===== config.mk =====
export PLATFORM = asap7
export DESIGN_NAME = data_bus_router
export DESIGN_NICKNAME = d
export VERILOG_FILES = /design/src/rtl/data_bus_router.sv
export SDC_FILE = /design/constraint.sdc
export NUM_CORES = 1
export LEC_CHECK = 0
export BUFFER_PORTS_ARGS = -buffer_cell BUFx4_ASAP7_75t_R
export CORE_UTILIZATION = 35
export CORNER = BC
export DETAILED_ROUTE_END_ITERATION = 10
export HOLD_SLACK_MARGIN = 12.0
export PLACE_DENSITY = 0.75
export SYNTH_ARGS = -nofsm -noshare
export SYNTH_HDL_FRONTEND = slang
export SYNTH_SLANG_ARGS = --single-unit

===== constraint.sdc =====
# times in ps, capacitances in fF
create_clock -name CLK -period 230 [get_ports CLK]
set_input_delay 23 -clock CLK [delete_from_list [all_inputs] [get_ports CLK]]
set_output_delay 23 -clock CLK [all_outputs]
set_load 0.5 [all_outputs]

===== src/rtl/data_bus_router.sv =====
// MMIO router: decodes arbitrated data-path requests to CLINT/PLIC/UART and runs the slave req/ack handshake.
// Optional slave-ack timeout enabled by defining DBR_TIMEOUT_EN.
module data_bus_router #(
`ifdef DBR_TIMEOUT_EN
    parameter int unsigned TO_CYC  = 255,
`endif
    parameter logic [31:0] S0_BASE = 32'h0200_0000,
    parameter logic [31:0] S0_MASK = 32'hFFFF_0000,
    parameter logic [31:0] S1_BASE = 32'h0C00_0000,
    parameter logic [31:0] S1_MASK = 32'hFC00_0000,
    parameter logic [31:0] S2_BASE = 32'h1000_0000,
    parameter logic [31:0] S2_MASK = 32'hFFFF_F000
) (
    input  logic        CLK,
    input  logic        RST,
    input  logic [31:0] data_paddr,
    input  logic        data_le,
    input  logic        data_we,
    input  logic [31:0] data_wdata,
    output logic [3:0]  data_busy,
    output logic [31:0] data_rdata,
    output logic [2:0]  s_req,
    output logic        s_we,
    output logic [31:0] s_addr,
    output logic [31:0] s_wdata,
    input  logic [2:0]  s_ack,
    input  logic [31:0] s_rdata0,
    input  logic [31:0] s_rdata1,
    input  logic [31:0] s_rdata2,
    output logic        err_sticky
);

    localparam int unsigned DW = 32;

    typedef enum logic [1:0] {IDLE, REQ, WAIT, DONE} state_t;

    state_t          state_q, state_d;
    logic [3:0]      busy_q, busy_d;
    logic [DW-1:0]   rdata_q, rdata_d;
    logic [2:0]      s_req_q, s_req_d;
    logic            s_we_q, s_we_d;
    logic [DW-1:0]   s_addr_q, s_addr_d;
    logic [DW-1:0]   s_wdata_q, s_wdata_d;
    logic            err_q, err_d;

`ifdef DBR_TIMEOUT_EN
    localparam int unsigned CNT_W = 8;
    logic [CNT_W-1:0] cnt_q, cnt_d;
`endif

    logic            hit0, hit1, hit2;
    logic            ack_hit;
    logic [DW-1:0]   sel_rdata;

    assign hit0 = (data_paddr & S0_MASK) == S0_BASE;
    assign hit1 = (data_paddr & S1_MASK) == S1_BASE;
    assign hit2 = (data_paddr & S2_MASK) == S2_BASE;

    // Only the ack of the slave we are talking to counts
    assign ack_hit   = |(s_ack & busy_q[2:0]);
    assign sel_rdata = ({DW{busy_q[0]}} & s_rdata0)
                     | ({DW{busy_q[1]}} & s_rdata1)
                     | ({DW{busy_q[2]}} & s_rdata2);

    always_comb begin
        state_d   = state_q;
        busy_d    = busy_q;
        rdata_d   = rdata_q;
        s_req_d   = 3'b000;
        s_we_d    = s_we_q;
        s_addr_d  = s_addr_q;
        s_wdata_d = s_wdata_q;
        err_d     = err_q;
`ifdef DBR_TIMEOUT_EN
        cnt_d     = cnt_q;
`endif
        case (state_q)
            IDLE: begin
                if (data_le || data_we) begin
                    // A simultaneous le/we is serviced as a write but flagged
                    s_we_d    = data_we;
                    s_wdata_d = data_wdata;
                    if (data_le && data_we) err_d = 1'b1;
                    state_d   = REQ;
                    if (hit0) begin
                        busy_d   = 4'b0001;
                        s_req_d  = 3'b001;
                        s_addr_d = data_paddr - S0_BASE;
                    end else if (hit1) begin
                        busy_d   = 4'b0010;
                        s_req_d  = 3'b010;
                        s_addr_d = data_paddr - S1_BASE;
                    end else if (hit2) begin
                        busy_d   = 4'b0100;
                        s_req_d  = 3'b100;
                        s_addr_d = data_paddr - S2_BASE;
                    end else begin
                        busy_d   = 4'b1000;
                        s_addr_d = data_paddr;
                        rdata_d  = '0;
                        err_d    = 1'b1;
                        state_d  = DONE;
                    end
                end
            end
            REQ: begin
                state_d = WAIT;
`ifdef DBR_TIMEOUT_EN
                cnt_d   = '0;
`endif
                if (ack_hit) begin
                    rdata_d = s_we_q ? '0 : sel_rdata;
                    state_d = DONE;
                end
            end
            WAIT: begin
                if (ack_hit) begin
                    rdata_d = s_we_q ? '0 : sel_rdata;
                    state_d = DONE;
                end
`ifdef DBR_TIMEOUT_EN
                else if (cnt_q == CNT_W'(TO_CYC)) begin
                    rdata_d = '1;
                    err_d   = 1'b1;
                    state_d = DONE;
                end else begin
                    cnt_d = cnt_q + CNT_W'(1);
                end
`endif
            end
            DONE: begin
                busy_d  = 4'b0000;
                state_d = IDLE;
            end
            default: state_d = IDLE;
        endcase
    end

    always_ff @(posedge CLK) begin
        if (RST) begin
            state_q   <= IDLE;
            busy_q    <= '0;
            rdata_q   <= '0;
            s_req_q   <= '0;
            s_we_q    <= 1'b0;
            s_addr_q  <= '0;
            s_wdata_q <= '0;
            err_q     <= 1'b0;
`ifdef DBR_TIMEOUT_EN
            cnt_q     <= '0;
`endif
        end else begin
            state_q   <= state_d;
            busy_q    <= busy_d;
            rdata_q   <= rdata_d;
            s_req_q   <= s_req_d;
            s_we_q    <= s_we_d;
            s_addr_q  <= s_addr_d;
            s_wdata_q <= s_wdata_d;
            err_q     <= err_d;
`ifdef DBR_TIMEOUT_EN
            cnt_q     <= cnt_d;
`endif
        end
    end

    assign data_busy  = busy_q;
    assign data_rdata = rdata_q;
    assign s_req      = s_req_q;
    assign s_we       = s_we_q;
    assign s_addr     = s_addr_q;
    assign s_wdata    = s_wdata_q;
    assign err_sticky = err_q;

endmodule


==> flow_summary.json <==
{
  "grt_max_degree": 57,
  "relSlewSlack": 0.739,
  "drt_iter0_markers": 148,
  "ios": 272,
  "end_kind": "output pin",
  "min_path_cells": 3,
  "max_stage_delay_ps": 40,
  "portBuffers": 271,
  "async_flop_share": 0,
  "r2r_slack_ps": 39,
  "dieArea_sq_um": 260,
  "num-fill-cells": 938,
  "synth-main-ff-cell": "DFFHQNx1",
  "syn_area_per_cell_sq_um": 0.131,
  "crit_type": "reg -> out",
  "critPathTopFamily": "buffers and inverters",
  "powerDensity_nw_per_um2": 19400,
  "tightestPinTransition_ps": 83.7,
  "regArea_sq_um": 31.2,
  "core_sq_um": 198,
  "report.final.slew_viol_count": 0,
  "numCtsBuffers": 9,
  "dp.cells": 882,
  "setup_ws_ps": 32.0,
  "die_y_microns": 16.1,
  "ys_ff_latch": 107,
  "reg2reg_depth": 5,
  "cp_max_fo": 33,
  "routed_via_density": 6.16,
  "grt_util_all_layers": 0.0883,
  "total_leakage_power_uw": 0.0756,
  "max_freq_ghz": 5.05,
  "finalSetupViolCount": 0,
  "routed-wl-m3_microns": 858,
  "cts_buffer_depth": 2,
  "r2r_start": "state_q[0]$_SDFFE_PP0P_",
  "wl_m4_microns": 265,
  "grt_pass1_wl_microns": 2990,
  "cts_num_sinks": 107,
  "yosys_warnings": 1,
  "skew_ps": 2.96,
  "rsz0062_at_grt": "false",
  "final_cell_mix": "280 x BUFx4, 134 x BUFx2, 112 x INVx1",
  "worstSetupStartpointType": "register",
  "finalWorstPathRequiredPeriod_ps": 198,
  "cts_tree": "done",
  "grt_pass1_vias": 5927,
  "fin_setup_tns_ps": 0,
  "synth_cells": 533,
  "hold_viol": 0,
  "layout_commonest_cell": "BUFx4",
  "ir_worst_vdd_v": 0.00650,
  "place_worst_setup_slack_ps": 23.1,
  "die_w_microns": 16.1,
  "routed_wl_microns": 1980,
  "path_cells": "INVx1 > BUFx3 > BUFx4",
  "dr_total_vias": 6341,
  "min_to": "s_addr[27]$_SDFFE_PP0P_",
  "drtAntennaViolNets": 0,
  "maxCapViolations": 0,
  "m2_length_microns": 739,
  "hp-start": "data_paddr[27]",
  "place.gp.congestion": 0.549,
  "synth_cell_types": 25,
  "rows": 52,
  "status": "completed",
  "required_ps": 207,
  "clk_pin_slew_ps": 22,
  "netlist_area_sq_um": 70.0,
  "cp_num_buf_inv": 3,
  "drt_pass1_iterations": 4,
  "num_antenna_cells": 0,
  "dpl-instance-area_sq_um": 98.5,
  "initial_core_util": 0.354,
  "yosysSeqAreaShare": 0.446,
  "drive_above_1_share": 0.660,
  "dp_hpwl_microns": 1420,
  "crit_slowest_cell": "DFFHQNx1",
  "wl_per_cell_microns": 1.92,
  "hp-class": "in -> reg",
  "period_share": 0.861,
  "crit_arrival_ps": 175,
  "layoutNonFillerInstCount": 1030,
  "syn-num-nets": 700,
  "top_layer_used": "M5",
  "clock_latency_ps": 49,
  "reg2reg_to": "s_wdata[4]$_SDFFE_PP0P_",
  "final_nets": 1090,
  "cts.htree.levels": 3,
  "multi_input_area_sq_um": 30.4,
  "finalInstanceArea_sq_um": 110,
  "grt_overflow": 0,
  "hold_ws_ps": 15.3,
  "root_buffer": "BUFx4",
  "drc_errors": 0,
  "area_delta_synth_final_pct": 57.5
}
[worst register-to-register path, stage delays in order (launching register included)]
cell and delay (ps):
DFFHQNx1 49, AND2x2 27, OA21x2 20, BUFx6f 24, BUFx3 39, OA211x2 25
[report_power, final]
part           switching, uW  leakage (uW)  internal, uW  total [uW]
clock network            234       0.00160           198         432
logic                    295        0.0566           495         790
registers               35.7        0.0174           884         920
[per-stage QoR]
stage	total power, uW	util
global placement	1700	0.498
global route	2210	0.557
finish	2140	0.557
detailed placement	1700	0.498
floorplan	1390	-
CTS	2130	0.539
[state kept, by name, indices dropped and copies added, names as in the netlist]
name	cells
data_rdata	32
s_addr	32
s_wdata	32
data_busy	4
s_req	3
state_q	2
err_sticky	1
s_we	1
[per-layer routing]
layer  track usage  vias to the layer above
M2           0.198                     3187
M4          0.0458                      134
M5          0.0372                        0
M3           0.156                      449
M6               0                        0
M1               -                     2571
M7               0                        -
[synthesized netlist by cell type, types with 3 or more instances]
cell type / n / area [sq um]
OR3x1: 6 / 0.525
OR4x1: 7 / 0.714
AND2x2: 7 / 0.612
AO21x1: 5 / 0.437
DFFHQNx1: 107 / 31.2
OA211x2: 63 / 7.35
AOI21x1: 3 / 0.350
BUFx2: 34 / 2.48
BUFx12f: 3 / 0.787
INVx1: 112 / 4.90
NAND2x1: 35 / 3.06
AO222x2: 33 / 5.77
OR2x2: 63 / 5.51
AND3x1: 3 / 0.262
OA21x2: 7 / 0.714
OAI21x1: 33 / 3.85
[what timing repair did]
action	CTS	global route
setup endpoints to repair	0	0
resized for setup	0	0
hold buffers	86	48
endpoints found under the hold margin	52	48
setup buffers	0	0
[cells by family after synthesis]
logic type / synth area share
compound gates: 0.269
xor+xnor: 0.00229
buf+inv: 0.120
flops: 0.446
simple gates: 0.162
[cell type report]
class | count | area share
inverter | 112 | 0.0445
clock inverter | 2 | 0.00172
multi-input combinational | 275 | 0.276
timing repair buffer | 418 | 0.352
clock buffer | 12 | 0.0155
tap | 104 | 0.0275
sequential | 107 | 0.283
[worst max path at each step]
stage,cells after the start,endpoint,slack (ps),from
2_1_floorplan,7,data_rdata[0]$_SDFFE_PP0P_,43,data_busy[0]$_SDFFE_PP0P_
3_3_place_gp,7,data_rdata[25]$_SDFFE_PP0P_,23,data_paddr[31]
3_5_place_dp,7,data_rdata[25]$_SDFFE_PP0P_,23,data_paddr[31]
4_1_cts,3,data_busy[2],38,data_busy[2]$_SDFFE_PP0P_
5_1_grt,3,data_busy[2],25,data_busy[2]$_SDFFE_PP0P_
6_report,3,data_busy[2],32,data_busy[2]$_SDFFE_PP0P_
Note: power is estimated with default switching activity, not from simulation.
